The PDK used here is IHP SG13G2 with a modified .lib file: the timing, capacitance and power values were changed, while the .lef, .gds and wire RC files are unchanged. All results below are for the modified .lib, and differ from what the original PDK gives.

--- config.mk ---
export PLATFORM = ihp-sg13g2
export DESIGN_NAME = fan_speed_controller
export DESIGN_NICKNAME = d
export VERILOG_FILES = /design/src/rtl/fan_speed_controller.sv
export SDC_FILE = /design/constraint.sdc
export NUM_CORES = 1
export LEC_CHECK = 0
export BUFFER_PORTS_ARGS = -buffer_cell sg13g2_buf_2
export CAP_MARGIN = 20
export CORE_ASPECT_RATIO = 0.6
export CORE_MARGIN = 17
export CORE_UTILIZATION = 66
export DETAILED_ROUTE_END_ITERATION = 6
export LIB_FILES = /design/modified/sg13g2_stdcell_typ_1p20V_25C.lib
export PLACE_DENSITY = 0.88
export SLEW_MARGIN = 30
export SYNTH_ARGS = -nofsm -noshare
export SYNTH_HDL_FRONTEND = slang
export SYNTH_SLANG_ARGS = --single-unit
--- constraint.sdc ---
create_clock -name clk_in -period 5.4 [get_ports clk_in]
set_clock_uncertainty 0.15 [all_clocks]
set_input_delay 0.54 -clock clk_in [delete_from_list [all_inputs] [get_ports clk_in]]
set_output_delay 0.54 -clock clk_in [all_outputs]
set_load 0.1 [all_outputs]
--- src/rtl/fan_speed_controller.sv ---
// Fan speed controller: power/speed/timer pulses drive a soft-ramped PWM motor output
// with a seconds-based auto-off countdown.
module fan_speed_controller #(
  parameter int unsigned CLK_HZ      = 1000,
  parameter int unsigned PWM_PERIOD  = 10,
  parameter int unsigned DUTY1       = 4,
  parameter int unsigned DUTY2       = 7,
  parameter int unsigned DUTY3       = 10,
  parameter int unsigned RAMP_FRAMES = 2,
  parameter int unsigned TIMER_STEP  = 30,
  parameter int unsigned TIMER_MAX   = 240,
  localparam int unsigned DW         = $clog2(PWM_PERIOD + 1)
) (
  input  logic          clk_in,
  input  logic          rst_n,
  input  logic          power_pulse,
  input  logic          speed_pulse,
  input  logic          timer_pulse,
  output logic          pwm_out,
  output logic [1:0]    speed_level,
  output logic [DW-1:0] duty_cur,
  output logic [7:0]    timer_remain,
  output logic          running
);

  localparam int unsigned PW = (PWM_PERIOD > 1) ? $clog2(PWM_PERIOD) : 1;
  localparam int unsigned SW = (CLK_HZ > 1) ? $clog2(CLK_HZ) : 1;
  localparam int unsigned RW = (RAMP_FRAMES > 1) ? $clog2(RAMP_FRAMES) : 1;

  typedef enum logic [1:0] {StOff, StRamp, StRun} state_e;

  state_e        state_q, state_d;
  logic [1:0]    speed_q, speed_d;
  logic [DW-1:0] duty_q, duty_d;
  logic [7:0]    timer_q, timer_d;
  logic [SW-1:0] sec_cnt_q, sec_cnt_d;
  logic [PW-1:0] pwm_cnt_q, pwm_cnt_d;
  logic [RW-1:0] ramp_cnt_q, ramp_cnt_d;
  logic          pwm_q, pwm_d;

  logic [DW-1:0] target;
  logic [7:0]    timer_base;
  logic [8:0]    timer_sum;
  logic          frame_end, sec_last, expire;

  assign frame_end = (pwm_cnt_q == PW'(PWM_PERIOD - 1));
  assign sec_last  = (sec_cnt_q == SW'(CLK_HZ - 1));
  assign expire    = (timer_q == 8'd1) && sec_last;

  always_comb begin
    case (speed_q)
      2'd1:    target = DW'(DUTY1);
      2'd2:    target = DW'(DUTY2);
      2'd3:    target = DW'(DUTY3);
      default: target = '0;
    endcase
  end

  always_comb begin
    state_d    = state_q;
    speed_d    = speed_q;
    duty_d     = duty_q;
    timer_d    = timer_q;
    sec_cnt_d  = sec_cnt_q;
    ramp_cnt_d = ramp_cnt_q;
    timer_base = timer_q;
    timer_sum  = '0;
    pwm_cnt_d  = frame_end ? '0 : pwm_cnt_q + PW'(1);
    pwm_d      = (32'(pwm_cnt_q) < 32'(duty_q));

    case (state_q)
      StOff: begin
        if (power_pulse) begin
          state_d    = StRamp;
          speed_d    = 2'd1;
          ramp_cnt_d = '0;
        end
      end
      default: begin
        if (power_pulse || expire) begin
          state_d    = StOff;
          speed_d    = '0;
          duty_d     = '0;
          timer_d    = '0;
          sec_cnt_d  = '0;
          ramp_cnt_d = '0;
        end else begin
          if (timer_q != 8'd0) begin
            if (sec_last) begin
              sec_cnt_d  = '0;
              timer_base = timer_q - 8'd1;
            end else begin
              sec_cnt_d = sec_cnt_q + SW'(1);
            end
          end
          timer_d = timer_base;
          // A pulse at the ceiling cancels; otherwise add and clamp via the 9-bit sum.
          if (timer_pulse) begin
            timer_sum = {1'b0, timer_base} + 9'(TIMER_STEP);
            if (timer_base == 8'(TIMER_MAX)) begin
              timer_d = '0;
            end else if (timer_sum >= 9'(TIMER_MAX)) begin
              timer_d = 8'(TIMER_MAX);
            end else begin
              timer_d = timer_sum[7:0];
            end
          end
          if (timer_d == 8'd0) begin
            sec_cnt_d = '0;
          end

          if (speed_pulse) begin
            speed_d    = (speed_q == 2'd3) ? 2'd1 : speed_q + 2'd1;
            state_d    = StRamp;
            ramp_cnt_d = '0;
          end else if (state_q == StRamp && frame_end) begin
            if (duty_q == target) begin
              state_d = StRun;
            end else if (ramp_cnt_q == RW'(RAMP_FRAMES - 1)) begin
              ramp_cnt_d = '0;
              duty_d     = (duty_q < target) ? duty_q + DW'(1) : duty_q - DW'(1);
            end else begin
              ramp_cnt_d = ramp_cnt_q + RW'(1);
            end
          end
        end
      end
    endcase
  end

  always_ff @(posedge clk_in or negedge rst_n) begin
    if (!rst_n) begin
      state_q    <= StOff;
      speed_q    <= '0;
      duty_q     <= '0;
      timer_q    <= '0;
      sec_cnt_q  <= '0;
      pwm_cnt_q  <= '0;
      ramp_cnt_q <= '0;
      pwm_q      <= 1'b0;
    end else begin
      state_q    <= state_d;
      speed_q    <= speed_d;
      duty_q     <= duty_d;
      timer_q    <= timer_d;
      sec_cnt_q  <= sec_cnt_d;
      pwm_cnt_q  <= pwm_cnt_d;
      ramp_cnt_q <= ramp_cnt_d;
      pwm_q      <= pwm_d;
    end
  end

  assign pwm_out      = pwm_q;
  assign speed_level  = speed_q;
  assign duty_cur     = duty_q;
  assign timer_remain = timer_q;
  assign running      = (state_q != StOff);

endmodule

--- ihp-sg13g2_excerpts/config.mk ---
# From ihp-sg13g2/config.mk (excerpt)
# The design's config.mk overrides what is set with ?=.
export DONT_USE_CELLS += \
sg13g2_lgcp_1 \
sg13g2_sighold \
sg13g2_slgcp_1 \
sg13g2_dfrbp_2
export CORE_MARGIN ?= 17.5
export PLACE_DENSITY ?= 0.65
export MIN_ROUTING_LAYER    ?= Metal2
export MAX_ROUTING_LAYER    ?= Metal5
--- ihp-sg13g2_excerpts/tech.lef ---
# From ihp-sg13g2/lef/sg13g2_tech.lef (excerpt)
LAYER Metal2
  TYPE ROUTING ;
  DIRECTION VERTICAL ;
  PITCH 0.48 ;
  WIDTH 0.20 ;
END Metal2
LAYER Metal3
  TYPE ROUTING ;
  DIRECTION HORIZONTAL ;
  PITCH 0.42 ;
  WIDTH 0.20 ;
END Metal3
LAYER Metal4
  TYPE ROUTING ;
  DIRECTION VERTICAL ;
  PITCH 0.48 ;
  WIDTH 0.20 ;
END Metal4
LAYER Metal5
  TYPE ROUTING ;
  DIRECTION HORIZONTAL ;
  PITCH 0.42 ;
  WIDTH 0.20 ;
END Metal5
# From ihp-sg13g2/lef/sg13g2_stdcell.lef (excerpt)
SITE CoreSite
  CLASS CORE ;
  SIZE 0.48 BY 3.78 ;
END CoreSite
--- ihp-sg13g2_excerpts/setRC.tcl ---
# From ihp-sg13g2/setRC.tcl (excerpt)
# Resistance in kohm and capacitance in pF, per um of wire. Final timing uses extracted values instead.
set_layer_rc -layer Metal2 -resistance 2.53519E-03 -capacitance 1.69121E-04
set_layer_rc -layer Metal3 -resistance 1.54329E-03 -capacitance 1.82832E-04
set_layer_rc -layer Metal4 -resistance 6.31424E-04 -capacitance 1.66454E-04
set_layer_rc -layer Metal5 -resistance 6.84051E-04 -capacitance 8.57431E-05
set_wire_rc -signal -resistance 2.07259E-03 -capacitance 1.73072E-04
set_wire_rc -clock -resistance 2.48603E-03 -capacitance 1.44812E-04
--- ihp-sg13g2_excerpts/modified/cells.lib ---
/* modified .lib (not the original values) */
/* An excerpt, not the whole library; the values are the modified ones that the flow read. Cells:
   for some kinds of gate, the type with the most instances after synthesis of the first run. Some
   cells of the worst setup path after synthesis of the first run are included. Delay tables are
   given for some arcs of that path, cut to the rows and columns near its slews and loads. Where
   several tables fit an arc's edges, the slowest sets its delay; tables that set no delay on this
   path are left out. The other tables are samples, cut to their first index points. Other cells,
   attributes and tables are omitted. */
/* /design/modified/sg13g2_stdcell_typ_1p20V_25C.lib (modified) */
library (sg13g2_stdcell_typ_1p20V_25C) {
  delay_model : table_lookup;
  capacitive_load_unit (1,pf);
  leakage_power_unit : "1pW";
  time_unit : "1ns";
  voltage_unit : "1V";
  input_threshold_pct_fall : 50;
  input_threshold_pct_rise : 50;
  nom_voltage : 1.2;
  output_threshold_pct_fall : 50;
  output_threshold_pct_rise : 50;
  slew_lower_threshold_pct_fall : 20;
  slew_lower_threshold_pct_rise : 20;
  slew_upper_threshold_pct_fall : 80;
  slew_upper_threshold_pct_rise : 80;
  power_lut_template (POWER_7x7ds1) {
    variable_1 : input_transition_time;
    variable_2 : total_output_net_capacitance;
  }
  lu_table_template (TIMING_DELAY_7x7ds1) {
    variable_1 : input_net_transition;
    variable_2 : total_output_net_capacitance;
  }
  power_lut_template (passive_POWER_7x1ds1) {
    variable_1 : input_transition_time;
  }
  cell (sg13g2_a21oi_1) {
    area : 9.072;
    cell_leakage_power : 67.5414;
    pin (Y) {
      direction : "output";
      function : "!((A1*A2)+B1)";
      timing () {
        related_pin : "A2";
        timing_sense : negative_unate;
        timing_type : combinational;
        cell_rise (TIMING_DELAY_7x7ds1) {
          index_1 ("0.0966, 0.174");
          index_2 ("0.001, 0.0234");
          values ( \
            "0.0773058, 0.204262", \
            "0.0931265, 0.230153" \
          );
        }
      }
      internal_power () {
        related_pin : "B1";
        rise_power (POWER_7x7ds1) {
          index_1 ("0.0186, 0.0966, 0.174");
          index_2 ("0.001, 0.0234, 0.039");
          values ( \
            "0.00132287, 0.00158681, 0.00156246", \
            "0.0012878, 0.00144001, 0.00146834", \
            "0.00137864, 0.00139485, 0.00142995" \
          );
        }
      }
    }
    pin (A1) {
      direction : "input";
      capacitance : 0.00334545;
    }
    pin (A2) {
      direction : "input";
      capacitance : 0.00338493;
    }
    pin (B1) {
      direction : "input";
      capacitance : 0.0031949;
    }
  }
  cell (sg13g2_and2_1) {
    area : 9.072;
    cell_leakage_power : 97.7031;
    pin (X) {
      direction : "output";
      function : "(A*B)";
      timing () {
        related_pin : "A";
        timing_sense : positive_unate;
        timing_type : combinational;
        cell_rise (TIMING_DELAY_7x7ds1) {
          index_1 ("0.0186, 0.0966, 0.174");
          index_2 ("0.001, 0.0234, 0.039");
          values ( \
            "0.0656345, 0.133731, 0.176997", \
            "0.0975023, 0.166563, 0.209753", \
            "0.118415, 0.188293, 0.231708" \
          );
        }
      }
    }
    pin (A) {
      direction : "input";
      capacitance : 0.00233916;
    }
    pin (B) {
      direction : "input";
      capacitance : 0.00233323;
    }
  }
  cell (sg13g2_buf_1) {
    area : 7.2576;
    cell_leakage_power : 79.4282;
    pin (X) {
      direction : "output";
      function : "A";
    }
    pin (A) {
      direction : "input";
      capacitance : 0.00203705;
    }
  }
  cell (sg13g2_buf_4) {
    area : 14.5152;
    pin (X) {
      direction : "output";
      function : "A";
      timing () {
        related_pin : "A";
        timing_sense : positive_unate;
        timing_type : combinational;
        cell_fall (TIMING_DELAY_7x7ds1) {
          index_1 ("0.0966, 0.174, 0.3294, 0.6408, 1.263");
          index_2 ("0.001, 0.0936");
          values ( \
            "0.121811, 0.201367", \
            "0.15192, 0.234022", \
            "0.194766, 0.282776", \
            "0.25138, 0.350778", \
            "0.317715, 0.434707" \
          );
        }
      }
    }
    pin (A) {
      direction : "input";
      capacitance : 0.00333193;
    }
  }
  cell (sg13g2_dfrbpq_1) {
    area : 48.9888;
    cell_leakage_power : 265.468;
    pin (Q) {
      direction : "output";
      function : "IQ";
      timing () {
        related_pin : "CLK";
        timing_sense : non_unate;
        timing_type : rising_edge;
        cell_fall (TIMING_DELAY_7x7ds1) {
          index_1 ("0.0186, 0.0966");
          index_2 ("0.039, 0.0648, 0.108");
          values ( \
            "0.265667, 0.327936, 0.432134", \
            "0.306947, 0.369184, 0.473217" \
          );
        }
      }
    }
    pin (CLK) {
      direction : "input";
      capacitance : 0.00290816;
      internal_power () {
        rise_power (passive_POWER_7x1ds1) {
          index_1 ("0.0186, 0.0966, 0.174");
          values ( \
            "0.010384, 0.0100209, 0.0100457" \
          );
        }
      }
    }
    pin (D) {
      direction : "input";
      capacitance : 0.0014906;
    }
    pin (RESET_B) {
      direction : "input";
      capacitance : 0.00534099;
    }
    ff (IQ,IQN) {
      clear : "RESET_B'";
      clocked_on : "CLK";
      next_state : "D";
    }
  }
  cell (sg13g2_inv_1) {
    area : 5.4432;
    cell_leakage_power : 28.3514;
    pin (Y) {
      direction : "output";
      function : "!(A)";
      timing () {
        related_pin : "A";
        timing_sense : negative_unate;
        timing_type : combinational;
        cell_rise (TIMING_DELAY_7x7ds1) {
          index_1 ("0.0186, 0.0966");
          index_2 ("0.001, 0.0234, 0.039");
          values ( \
            "0.0185082, 0.0764072, 0.115323", \
            "0.0358501, 0.114641, 0.155108" \
          );
        }
      }
    }
    pin (A) {
      direction : "input";
      capacitance : 0.00395708;
    }
  }
  cell (sg13g2_mux2_1) {
    area : 18.144;
    cell_leakage_power : 86.2186;
    pin (X) {
      direction : "output";
      function : "(!S*A0)+(S*A1)";
      timing () {
        related_pin : "S";
        timing_sense : negative_unate;
        timing_type : combinational;
        when : "(A0 * !A1)";
        cell_rise (TIMING_DELAY_7x7ds1) {
          index_1 ("0.0186, 0.0966");
          index_2 ("0.001, 0.0234");
          values ( \
            "0.105161, 0.168172", \
            "0.135465, 0.19857" \
          );
        }
      }
    }
    pin (A0) {
      direction : "input";
      capacitance : 0.00372594;
    }
    pin (A1) {
      direction : "input";
      capacitance : 0.00386538;
    }
    pin (S) {
      direction : "input";
      capacitance : 0.00676742;
    }
  }
  cell (sg13g2_nand2_1) {
    area : 7.2576;
    cell_leakage_power : 50.3723;
    pin (Y) {
      direction : "output";
      function : "!(A*B)";
    }
    pin (A) {
      direction : "input";
      capacitance : 0.00314566;
    }
    pin (B) {
      direction : "input";
      capacitance : 0.00324615;
    }
  }
  cell (sg13g2_nand4_1) {
    area : 10.8864;
    pin (Y) {
      direction : "output";
      function : "!(A*B*C*D)";
      timing () {
        related_pin : "C";
        timing_sense : negative_unate;
        timing_type : combinational;
        cell_fall (TIMING_DELAY_7x7ds1) {
          index_1 ("0.0186, 0.0966, 0.174");
          index_2 ("0.001, 0.0234");
          values ( \
            "0.0681031, 0.221118", \
            "0.0901624, 0.246908", \
            "0.105576, 0.269326" \
          );
        }
      }
    }
    pin (A) {
      direction : "input";
      capacitance : 0.00312942;
    }
    pin (B) {
      direction : "input";
      capacitance : 0.00328127;
    }
    pin (C) {
      direction : "input";
      capacitance : 0.00330169;
    }
    pin (D) {
      direction : "input";
      capacitance : 0.00326928;
    }
  }
  cell (sg13g2_nor2_1) {
    area : 7.2576;
    cell_leakage_power : 53.071;
    pin (Y) {
      direction : "output";
      function : "!(A+B)";
    }
    pin (A) {
      direction : "input";
      capacitance : 0.00389207;
    }
    pin (B) {
      direction : "input";
      capacitance : 0.0037364;
    }
  }
  cell (sg13g2_nor2b_1) {
    area : 9.072;
    pin (Y) {
      direction : "output";
      function : "!(A+!B_N)";
      timing () {
        related_pin : "B_N";
        timing_sense : positive_unate;
        timing_type : combinational;
        cell_fall (TIMING_DELAY_7x7ds1) {
          index_1 ("0.0186, 0.0966, 0.174");
          index_2 ("0.001, 0.0234, 0.039");
          values ( \
            "0.0642323, 0.123082, 0.161227", \
            "0.100633, 0.16077, 0.199", \
            "0.123229, 0.184435, 0.222737" \
          );
        }
      }
    }
    pin (A) {
      direction : "input";
      capacitance : 0.00374205;
    }
    pin (B_N) {
      direction : "input";
      capacitance : 0.00290039;
    }
  }
  cell (sg13g2_o21ai_1) {
    area : 9.072;
    cell_leakage_power : 45.5904;
    pin (Y) {
      direction : "output";
      function : "!((A1+A2)*B1)";
      timing () {
        related_pin : "B1";
        timing_sense : negative_unate;
        timing_type : combinational;
        when : "(!A1 * A2)";
        cell_fall (TIMING_DELAY_7x7ds1) {
          index_1 ("0.0186, 0.0966, 0.174");
          index_2 ("0.001, 0.0234, 0.039");
          values ( \
            "0.0262579, 0.107862, 0.163129", \
            "0.0441341, 0.141818, 0.197917", \
            "0.0536266, 0.170846, 0.23075" \
          );
        }
      }
      internal_power () {
        related_pin : "B1";
        rise_power (POWER_7x7ds1) {
          index_1 ("0.0186, 0.0966, 0.174");
          index_2 ("0.001, 0.0234");
          values ( \
            "0.001519, 0.00197964", \
            "0.00138144, 0.00176794", \
            "0.00151444, 0.00163819" \
          );
        }
      }
    }
    pin (A1) {
      direction : "input";
      capacitance : 0.00384357;
    }
    pin (A2) {
      direction : "input";
      capacitance : 0.00380828;
    }
    pin (B1) {
      direction : "input";
      capacitance : 0.00365898;
    }
  }
  cell (sg13g2_or2_1) {
    area : 9.072;
    cell_leakage_power : 48.2559;
    pin (X) {
      direction : "output";
      function : "(A+B)";
      timing () {
        related_pin : "A";
        timing_sense : positive_unate;
        timing_type : combinational;
        cell_rise (TIMING_DELAY_7x7ds1) {
          index_1 ("0.0186, 0.0966");
          index_2 ("0.001, 0.0234");
          values ( \
            "0.0766587, 0.166384", \
            "0.127201, 0.217638" \
          );
        }
      }
    }
    pin (A) {
      direction : "input";
      capacitance : 0.0025675;
    }
    pin (B) {
      direction : "input";
      capacitance : 0.002389;
    }
  }
  cell (sg13g2_xnor2_1) {
    area : 14.5152;
    cell_leakage_power : 75.9591;
    pin (Y) {
      direction : "output";
      function : "!(A^B)";
      timing () {
        related_pin : "A";
        timing_sense : non_unate;
        timing_type : combinational;
        cell_rise (TIMING_DELAY_7x7ds1) {
          index_1 ("0.0186, 0.0966");
          index_2 ("0.001, 0.0234");
          values ( \
            "0.0495005, 0.169638", \
            "0.0745634, 0.198911" \
          );
        }
      }
    }
    pin (A) {
      direction : "input";
      capacitance : 0.00668993;
    }
    pin (B) {
      direction : "input";
      capacitance : 0.00605509;
    }
  }
}
# results with the modified .lib
Word level (Yosys, flattened, before mapping)
Cells that the tools add are included.

Bitwise logic cells: 1. Add/sub/neg operators: 8. Mux-type cells: 39. Eq/ne operators: 13. Reductions and logical operators: 18. $lt $le $gt $ge: 3.

Operators by type and width (number): $mux 8 (10); $mux 10 (4); $mux 4 (7); $mux 2 (10); $pmux 4 s3 (1); $add 10x1->10 const B (1); $eq 10x10->1 const B (1); $add 8x5->9 const B (1); $ge 9x8->1 const B (1); $add 4x1->4 const B (2); $eq 8x1->1 const B (1); $eq 8x8->1 const B (1); $logic_not 8->1 (1); $lt 4x4->1 (2); $reduce_bool 4->1 (2); $reduce_bool 8->1 (1); $sub 8x1->8 const B (1); $mux 1 (7); $reduce_and 3->1 (2); $reduce_bool 2->1 (3); $reduce_bool 3->1 (2); $reduce_and 5->1 (1); $eq 2x1->1 const B (2); $eq 2x2->1 const B (2); other kinds (13) (16).

Bits in registers: 32. Bits of input ports: 5.

Longest topological paths before layout
Gate-level depths: netlist of the first run.

Depth in word-level cells: 15. Gate-level depth with buffers: 12. Mapped depth without buffers: 9.

Least setup slack after synthesis of the first run
Ideal clock, no wire load.

Path kind: flip-flop to flip-flop. Start: register timer_q[5], in the netlist timer_remain[5]. End: register sec_cnt_q[1]. Stages on the path, launching flop included: 12. Required time: 5.118 ns. Path slack: 3.012 ns. Path buffers: 2. Library setup time: 0.132 ns. Arrival time: 2.107 ns. Cell sequence: dfrbpq_1 > buf_4 > nor4_1 > nor3_1 > a21oi_1 > nand4_1 > nor2b_1 > mux2_1 > nand4_1 > buf_4 > a22oi_1 > o21ai_1.

Cells in the longest elaborated chain, start to end: 15. Elaborated cells between the ends (all ways): 22.

Ends and longest elaborated chain: from (decl) (line 35) `logic [7:0] timer_q, timer_d;`; from (signal assigned) (line 145) `timer_q <= timer_d;`; $sub 8x1->8 (line 91) `timer_base = timer_q - 8'd1;`; $mux 8 (line 89) `if (sec_last) begin`; $mux 8 (line 88) `if (timer_q != 8'd0) begin`; $mux 8 (line 80) `if (power_pulse || expire) begin`; $mux 8 (line 71) `case (state_q)`; $add 8x5->9 (line 99) `timer_sum = {1'b0, timer_base} + 9'(TIMER_STEP);`; $ge 9x8->1 (line 102) `end else if (timer_sum >= 9'(TIMER_MAX)) begin`; $mux 8 (line 102); $mux 8 (line 100) `if (timer_base == 8'(TIMER_MAX)) begin`; $mux 8 (line 98) `if (timer_pulse) begin`; $mux 8 (line 80); $mux 8 (line 71); $logic_not 8->1 (line 108) `if (timer_d == 8'd0) begin`; $reduce_bool 3->1 (no line) / $mux 10 (equally long branches); $reduce_and 2->1 (no line) / $mux 10 (equally long branches); to (signal assigned) (line 146) `sec_cnt_q <= sec_cnt_d;`; to (decl) (line 36) `logic [SW-1:0] sec_cnt_q, sec_cnt_d;`.

Several ways; a longest one is shown, not always the timed one. The select of a mux whose other input is x is not followed. A chain may end at the register's enable or synchronous reset.

Worst setup path in the final report of the first run
Start: register sec_cnt_q[1]. End: register sec_cnt_q[1].

Cells in the longest elaborated chain, start to end: 15. Elaborated cells between the ends (all ways): 23.

Ends and longest elaborated chain: $eq 10x10->1 (line 47) `assign sec_last = (sec_cnt_q == SW'(CLK_HZ - 1));`; $mux 8 (line 89); $mux 8 (line 88); $mux 8 (line 80); $mux 8 (line 71); $add 8x5->9 (line 99); $ge 9x8->1 (line 102); $mux 8 (line 102); $mux 8 (line 100); $mux 8 (line 98); $mux 8 (line 80); $mux 8 (line 71); $logic_not 8->1 (line 108); $reduce_bool 3->1 (no line) / $mux 10 (equally long branches); $reduce_and 2->1 (no line) / $mux 10 (equally long branches).

Several ways; a longest one is shown, not always the timed one. The select of a mux whose other input is x is not followed.

The excerpt's cells in the synthesized netlist of the first run
Cells by type: o21ai_1 (number 62, total area 562.5 um^2); nand2_1 (number 33, total area 239.5 um^2); dfrbpq_1 (number 32, total area 1567.6 um^2); a21oi_1 (number 27, total area 244.9 um^2); inv_1 (number 26, total area 141.5 um^2); nor2_1 (number 25, total area 181.4 um^2); buf_1 (number 14, total area 101.6 um^2); nand4_1 (number 11, total area 119.8 um^2); nor2b_1 (number 9, total area 81.6 um^2); or2_1 (number 9, total area 81.6 um^2); buf_4 (number 8, total area 116.1 um^2); and2_1 (number 8, total area 72.6 um^2); mux2_1 (number 3, total area 54.4 um^2); xnor2_1 (number 3, total area 43.5 um^2); other types (16) (number 90, total area 1024.6 um^2); all cells (number 360, total area 4633.4 um^2).

Slew, load and delay along the worst setup path after synthesis of the first run
Ideal clock, no wire load.

Path kind: flip-flop to flip-flop. Clock arrival at the launching flip-flop: 0.0000 ns.

Arcs: dfrbpq_1 (pins CLK -> Q, transitions rise -> fall, input transition 0.0000 ns, load 0.1032 pF, cell delay 0.4107 ns, arrival at the output 0.4107 ns); buf_4 (pins A -> X, transitions fall -> fall, input transition 0.3454 ns, load 0.0331 pF, cell delay 0.2284 ns, arrival at the output 0.6391 ns); nor4_1 (pins B -> Y, transitions fall -> rise, input transition 0.0638 ns, load 0.0225 pF, cell delay 0.4167 ns, arrival at the output 1.0558 ns); nor3_1 (pins C -> Y, transitions rise -> fall, input transition 0.5037 ns, load 0.0033 pF, cell delay 0.1118 ns, arrival at the output 1.1675 ns); a21oi_1 (pins A2 -> Y, transitions fall -> rise, input transition 0.0997 ns, load 0.0103 pF, cell delay 0.1308 ns, arrival at the output 1.2983 ns); nand4_1 (pins C -> Y, transitions rise -> fall, input transition 0.1078 ns, load 0.0090 pF, cell delay 0.1491 ns, arrival at the output 1.4474 ns); nor2b_1 (pins B_N -> Y, transitions fall -> fall, input transition 0.1250 ns, load 0.0103 pF, cell delay 0.1340 ns, arrival at the output 1.5814 ns); mux2_1 (pins S -> X, transitions fall -> rise, input transition 0.0563 ns, load 0.0074 pF, cell delay 0.1379 ns, arrival at the output 1.7194 ns); nand4_1 (pins C -> Y, transitions rise -> fall, input transition 0.0454 ns, load 0.0063 pF, cell delay 0.1121 ns, arrival at the output 1.8315 ns); buf_4 (pins A -> X, transitions fall -> fall, input transition 0.0988 ns, load 0.0367 pF, cell delay 0.1534 ns, arrival at the output 1.9848 ns); a22oi_1 (pins B1 -> Y, transitions fall -> rise, input transition 0.0542 ns, load 0.0038 pF, cell delay 0.0815 ns, arrival at the output 2.0663 ns); o21ai_1 (pins B1 -> Y, transitions rise -> fall, input transition 0.0711 ns, load 0.0015 pF, cell delay 0.0404 ns, arrival at the output 2.1066 ns).

Arrival time: 2.1066 ns. Required time: 5.1184 ns. Path slack: 3.0117 ns.

# results with the modified .lib
==> results of run 1 <==
-- worst paths after layout --
kind                                   endpoint  slack [ns]
worst max-delay path               sec_cnt_q[1]        2.49
worst min-delay path                 state_q[0]        0.19
worst max register to register     sec_cnt_q[1]        2.49
worst min register to register       state_q[0]        0.19
max in group asynchronous       timer_remain[3]        4.00
min in group asynchronous          sec_cnt_q[8]        0.38
-- power by group --
part | switching (W) | internal [W] | total (W)
logic | 0.000381 | 0.000111 | 0.000492
clock network | 0.0000577 | 0.0000564 | 0.000114
registers | 0.0000307 | 0.000351 | 0.000382
-- placed cells by master (no fill, tap or decap), types with 9 or more instances in the layout --
| cell | count |
|---|---|
| a21oi_1 | 27 |
| a22oi_1 | 15 |
| buf_1 | 28 |
| buf_2 | 20 |
| buf_4 | 9 |
| dfrbpq_1 | 32 |
| inv_1 | 26 |
| nand2_1 | 33 |
| nand3_1 | 14 |
| nand4_1 | 11 |
| nor2_1 | 25 |
| nor2b_1 | 9 |
| nor3_1 | 17 |
| o21ai_1 | 62 |
| or2_1 | 9 |
-- state kept, by name, summed over array words and instances, names as in the netlist --
signal / flops
duty_cur: 4
sec_cnt_q: 10
timer_remain: 8
pwm_out: 1
ramp_cnt_q: 1
pwm_cnt_q: 4
state_q: 2
speed_level: 2
-- cell usage after synthesis --
master,number,area (sq um)
o21ai_1,62,562
nand2_1,33,240
dfrbpq_1,32,1570
a21oi_1,27,245
inv_1,26,142
nor2_1,25,181
nor3_1,17,154
a22oi_1,15,163
buf_1,14,102
nand3_1,14,127
nand4_1,11,120
nor2b_1,9,81.6
or2_1,9,81.6
a21o_1,8,102
and2_1,8,72.6
buf_4,8,116
nor4_1,8,87.1
nand2b_1,6,54.4
a221oi_1,4,58.1
mux2_1,3,54.4
nand3b_1,3,38.1
nor4_2,3,65.3
or3_1,3,38.1
or4_1,3,43.5
xnor2_1,3,43.5
buf_8,2,47.2
and3_1,1,12.7
and4_1,1,14.5
buf_2,1,9.07
nand2_2,1,10.9
-- metal layers --
layer | part of all wire [%] | GRT usage (%) | up-vias
Metal5 | 0.50 | 0 | -
Metal4 | 5.6 | 0.0683 | 8
Metal3 | 52 | 18.3 | 160
Metal2 | 41 | 22.8 | 1330
Metal1 | - | - | 1363
-- worst register-to-register path, stage delays in order (launching register included) --
cell and delay, ns:
dfrbpq_1 0.27, nand3_1 0.23, nor4_2 0.39, buf_1 0.29, a21o_1 0.19, nand4_1 0.18
nor2b_1 0.16, o21ai_1 0.14, nand4_1 0.36, buf_1 0.26, a22oi_1 0.11, o21ai_1 0.05
-- metrics by stage --
stage | util (%) | hold slack, ns
4_1_cts | 75.0 | 0.190
6_report | 75.0 | 0.190
3_3_place_gp | 73.0 | 0.167
2_1_floorplan | - | 0.146
3_5_place_dp | 73.0 | 0.168
5_1_grt | 75.0 | 0.218
-- cell families after synthesis --
kind of cell,share of synthesized area [%]
XOR/XNOR,0.940
multiplexers,1.17
buffers and inverters,8.97
flip-flops,33.8
AND/OR/NAND/NOR,30.7
AO/OA/AOI/OAI,24.4
-- layout make-up --
type / instances / area share, %
clock buffers: 9 / 2.68
flip-flops and latches: 32 / 32.2
inverters: 26 / 2.90
multi-input cells: 277 / 54.4
repair buffers: 48 / 7.89
==> metrics.md, run 1 <==
| Metric | Value |
|---|---|
| DRC violations left | `0` |
| Crit path launch | `sec_cnt_q[1]` |
| First-pass detailed-route iteration total | `4` |
| Class of the worst hold path | `reg -> reg` |
| Syn Inst Count | `360` |
| Vias/cell | `7.30` |
| Ports | `21` |
| Fin crit share | `a little over half` |
| Port Buffers | `20` |
| WP depth | `11` |
| Worst Hold Launch | `state_q[0]` |
| YS warnings | `1` |
| Wirelength per Cell | `roughly 25 um` |
| Max-slew violations | `0` |
| ANT cells | `0` |
| Reg clk slew, reported paths | `0.05 ns` |
| Post-Place Setup Slack | `2.62 ns` |
| Total power | `0.000988 W` |
| Setup CP Type | `reg -> reg` |
| Seq/Total Area, Yosys | `about a third` |
| Final setup margin | `2.49 ns` |
| Gr usage total | `10.2%` |
| Max-fanout violation count | `0` |
| Hold-fix buffers, CTS | `0` |
| WL Metal3 | `5220 um` |
| Hold depth | `2` |
| Die area | `0.0141 sq mm` |
| Worst EP required | `5.40 ns` |
| Antenna violations before repair | `0` |
| DRT Wirelength | `9950 um` |
| Total congestion overflow | `0` |
| Least-Margin Pin Slew | `0.818 ns` |
| Final nets | `399` |
| Sum of negative setup slack | `0 ns` |
| RSZ-0062 raised after global routing | `no` |
| Cell Chain, Critical Path | `nand3_1 > nor4_2 > buf_1 > a21o_1 > nand4_1 > nor2b_1 > o21ai_1 > nand4_1 > buf_1 > a22oi_1 > o21ai_1` |
| Placed Cells | `around 380` |
| Final instance area | `0.00488 sq mm` |
| Peak supply drop | `3340 uV` |
| Max_slew headroom | `67.4%` |
| Worst path max stage delay | `0.39 ns` |
| Crit-path max FO | `7` |
| Die height | `98.9 um` |
| Post-Syn Area | `between 0.004 and 0.005 sq mm` |
| Leak | `56.9 nW` |
| Fmax | `~0.34 GHz` |
| Initial drt markers | `~270` |
| Cell Area, Placed | `0.00474 sq mm` |
| Status | `finished, final reports clean` |
| Syn Area/Cell | `about 13 sq um` |
| Starting Density | `between 70 and 80%` |
| Fin cells | `between 300 and 400` |
| First-pass GRT wire length | `16400 um` |
| Yosys reg bits | `32` |
| Root Buffer | `buf_4` |
| Fraction of layout cells with a size suffix above 1 | `8.42%` |
| Worst-skew pair later-pin latency | `0.28 ns` |
| Setup bufs post-CTS | `0` |
| Routability congestion estimate | `between 0.5 and 0.6` |
| R2r startpoint | `sec_cnt_q[1]` |
| Crit path max-delay family | `simple AND/OR/NAND/NOR gates` |
| CP max stage cell | `nor4_2` |
| Core Region | `0.00650 sq mm` |
| PostCTS Resize Cnt | `0` |
| Metal2 WL | `4120 um` |
| # Taps | `0` |
| Inserted Clock Buffers | `9` |
| Clk sinks | `32` |
| Row cnt | `16` |
| Final Critical Period | `between 2 and 3 ns` |
| Layout area overhead | `5.21%` |
| FF+latch area | `0.00157 sq mm` |
| Max-Cap Viols | `0` |
| Worst setup EP type | `register` |
| TritonCTS clock tree | `built` |
| Synthesized Nets | `365` |
| Critical path buffers and inverters | `2` |
| Startpoint type of the worst setup path | `register` |
| Fin. Hold Viols | `0` |
| Final ANT Viol Nets | `0` |
| Pwr per Cell Area | `203 mW/mm^2` |
| Fillers | `329` |
| Total number of vias | `between 2000 and 3000` |
| H-tree depth | `3` |
| Clock tree buffer depth | `2` |
| Die Width | `142 um` |
| Hpwl dp | `7710 um` |
| Vias in the first global route | `2742` |
| Metal4 wire length | `554 um` |
| Distinct cells, synth | `30` |
| Pin count of the biggest net entering global routing | `9` |
| Multi-input logic area | `about 0.0027 sq mm` |
| Final Setup Violations | `0` |
| Crit path DAT | `2.92 ns` |
| R2R depth | `11` |
No activity file was read; power rests on OpenSTA's default activity.
==> run 2, diff against run 1 <==
CORE_UTILIZATION = 55   (was 66)
PLACE_DENSITY = 0.78   (was 0.88)
clock period = 2.6 ns   (was 5.4 ns; I/O delays follow)
# results with the modified .lib
==> run 2 against run 1 <==
Against the previous run:
- highest routed layer is now Metal4
- utilization decreased by 13 points
- global-route usage decreased by 1.5 points
- setup slack got worse by 2.3 ns
- non-clock buffer count is 10 higher
- critical endpoint is now sec_cnt_q[9]
- critical path type unchanged
==> metrics.md, run 2 (same netlist as run 1, synthesis figures left out) <==
| Metric | Value |
|---|---|
| Status | `finished, final reports clean` |
| Die height | `105 um` |
| Core Region | `0.00803 sq mm` |
| Reg clk slew, reported paths | `about 0.050 ns` |
| Final nets | `409` |
| Final Critical Period | `approximately 2.4 ns` |
| Crit-path max FO | `6` |
| Wirelength per Cell | `25.1 um` |
| Hold-fix buffers, CTS | `0` |
| Most common cell after layout, fill and taps aside | `o21ai_1` |
| Fin. Hold Viols | `0` |
| Port Buffers | `20` |
| Routability congestion estimate | `0.499` |
| Setup CP Type | `reg -> reg` |
| Gr usage total | `8.73%` |
| R2R depth | `11` |
| Worst setup EP type | `register` |
| Vias in the first global route | `2738` |
| Row cnt | `18` |
| R2R Setup Slk | `0.20 ns` |
| Total congestion overflow | `0` |
| Max_slew headroom | `83.9%` |
| Worst EP required | `2.60 ns` |
| First-pass detailed-route iteration total | `4` |
| Fin crit share | `92.3%` |
| Max-Cap Viols | `0` |
| Last element of the critical path | `sec_cnt_q[9]` |
| Layout area overhead | `7.24%` |
| Worst-skew pair later-pin latency | `0.28 ns` |
| Pwr per Cell Area | `between 400 and 500 mW/mm^2` |
| Crit path DAT | `between 2 and 2.5 ns` |
| DRT Wirelength | `10100 um` |
| Fraction of layout cells with a size suffix above 1 | `9.20%` |
| First-pass GRT wire length | `16200 um` |
| H-tree depth | `3` |
| Die Width | `153 um` |
| Total power | `0.00206 W` |
| Pin count of the biggest net entering global routing | `9` |
| Class of the worst hold path | `in -> async` |
| DRC violations left | `0` |
| Leak | `approximately 92 nW` |
| Antenna violations before repair | `0` |
| Initial drt markers | `~260` |
| R2r startpoint | `sec_cnt_q[1]` |
| Worst path max stage delay | `0.37 ns` |
| Final ANT Viol Nets | `0` |
| Ports | `21` |
| RR Endpoint | `sec_cnt_q[9]` |
| # Taps | `0` |
| Peak supply drop | `14400 uV` |
| Sum of negative setup slack | `0 ns` |
| Fmax | `approximately 0.42 GHz` |
| RSZ-0062 raised after global routing | `no` |
| Clock tree buffer depth | `2` |
| Crit path launch | `sec_cnt_q[1]` |
| Inserted Clock Buffers | `9` |
| Number of flip-flops under the largest register name | `10` |
| Worst path most repeated cell | `o21ai_1` |
| Clk sinks | `32` |
| ANT cells | `0` |
| Die area | `between 0.015 and 0.02 sq mm` |
| CP max stage cell | `or4_1` |
| TritonCTS clock tree | `built` |
| Total number of vias | `2720` |
| Starting Density | `57.7%` |
| Vias/cell | `slightly below 7` |
| Root Buffer | `buf_4` |
| Final Setup Violations | `0` |
| Least-Margin Pin Slew | `0.403 ns` |
| Hpwl dp | `7880 um` |
| Reg with most FFs | `sec_cnt_q` |
| Max-fanout violation count | `0` |
| Max-slew violations | `0` |
| Startpoint type of the worst setup path | `register` |
| Most frequent cells in the layout | `o21ai_1 (62), buf_1 (34), nand2_1 (33)` |
| Cell Chain, Critical Path | `nand3_1 > or4_1 > buf_1 > nor2_1 > a221oi_1 > or2_1 > o21ai_1 > nand4_1 > buf_1 > o21ai_1 > o21ai_1` |
==> run 2: cell types whose count changed in the layout (fill, tap and decap cells not counted) <==
cell	before	now
buf_2	20	23
buf_8	0	1
buf_1	28	34
==> run 2: worst min-delay path by stage <==
stage,slack [ns],end
finish,0.09,sec_cnt_q[8]
global route,0.07,speed_level[0]
CTS,0.07,speed_level[0]
detailed placement,0.17,ramp_cnt_q
global placement,0.17,ramp_cnt_q
floorplan,0.15,state_q[0]
==> run 2: cell type report <==
| type | count | area (sq um) |
|---|---|---|
| Inverter | 26 | 142 |
| Multi-Input combinational cell | 277 | 2650 |
| Fill cell | 434 | 3060 |
| Sequential cell | 32 | 1570 |
| Timing Repair Buffer | 58 | 479 |
| Clock buffer | 9 | 131 |
==> run 2: metrics by stage <==
| step | instance area [sq um] | hold slack (ns) | setup WS [ns] | instances | utilization, % |
|---|---|---|---|---|---|
| 2_1_floorplan | 4630 | 0.146 | 0.212 | 360 | - |
| 3_3_place_gp | 4800 | 0.168 | 0.263 | 390 | 59.7 |
| 3_5_place_dp | 4800 | 0.169 | 0.140 | 390 | 59.7 |
| 4_1_cts | 4930 | 0.0667 | 0.106 | 399 | 61.3 |
| 5_1_grt | 4970 | 0.0683 | 0.0181 | 402 | 61.9 |
| 6_report | 4970 | 0.0900 | 0.200 | 402 | 61.9 |
==> run 2: what timing repair did <==
item / CTS / global route
gates resized for setup: 0 / 1
endpoints found under the setup margin: 0 / 10
setup buffers: 0 / 3
==> run 2: routing by layer <==
| layer | vias to the layer above | track usage, % | wire (um) |
|---|---|---|---|
| Metal1 | 1388 | - | - |
| Metal2 | 1267 | 18.8 | 4530 |
| Metal3 | 65 | 16.4 | 5360 |
| Metal4 | 0 | 0 | 205 |
| Metal5 | - | 0 | 0 |
==> run 2: worst max-delay path, delay by kind of cell, from the launching register on <==
family                 cells  cell delay [ns]
and+or+nand+nor            5             1.07
DFF                        1             0.27
AOI/OAI and AO/OA          4             0.44
buffers and inverters      2             0.33
==> run 2: power breakdown <==
group	switching, W	internal [W]
clock	0.000118	0.000117
sequential	0.0000707	0.000730
combinational	0.000784	0.000239
total	0.000972	0.00109
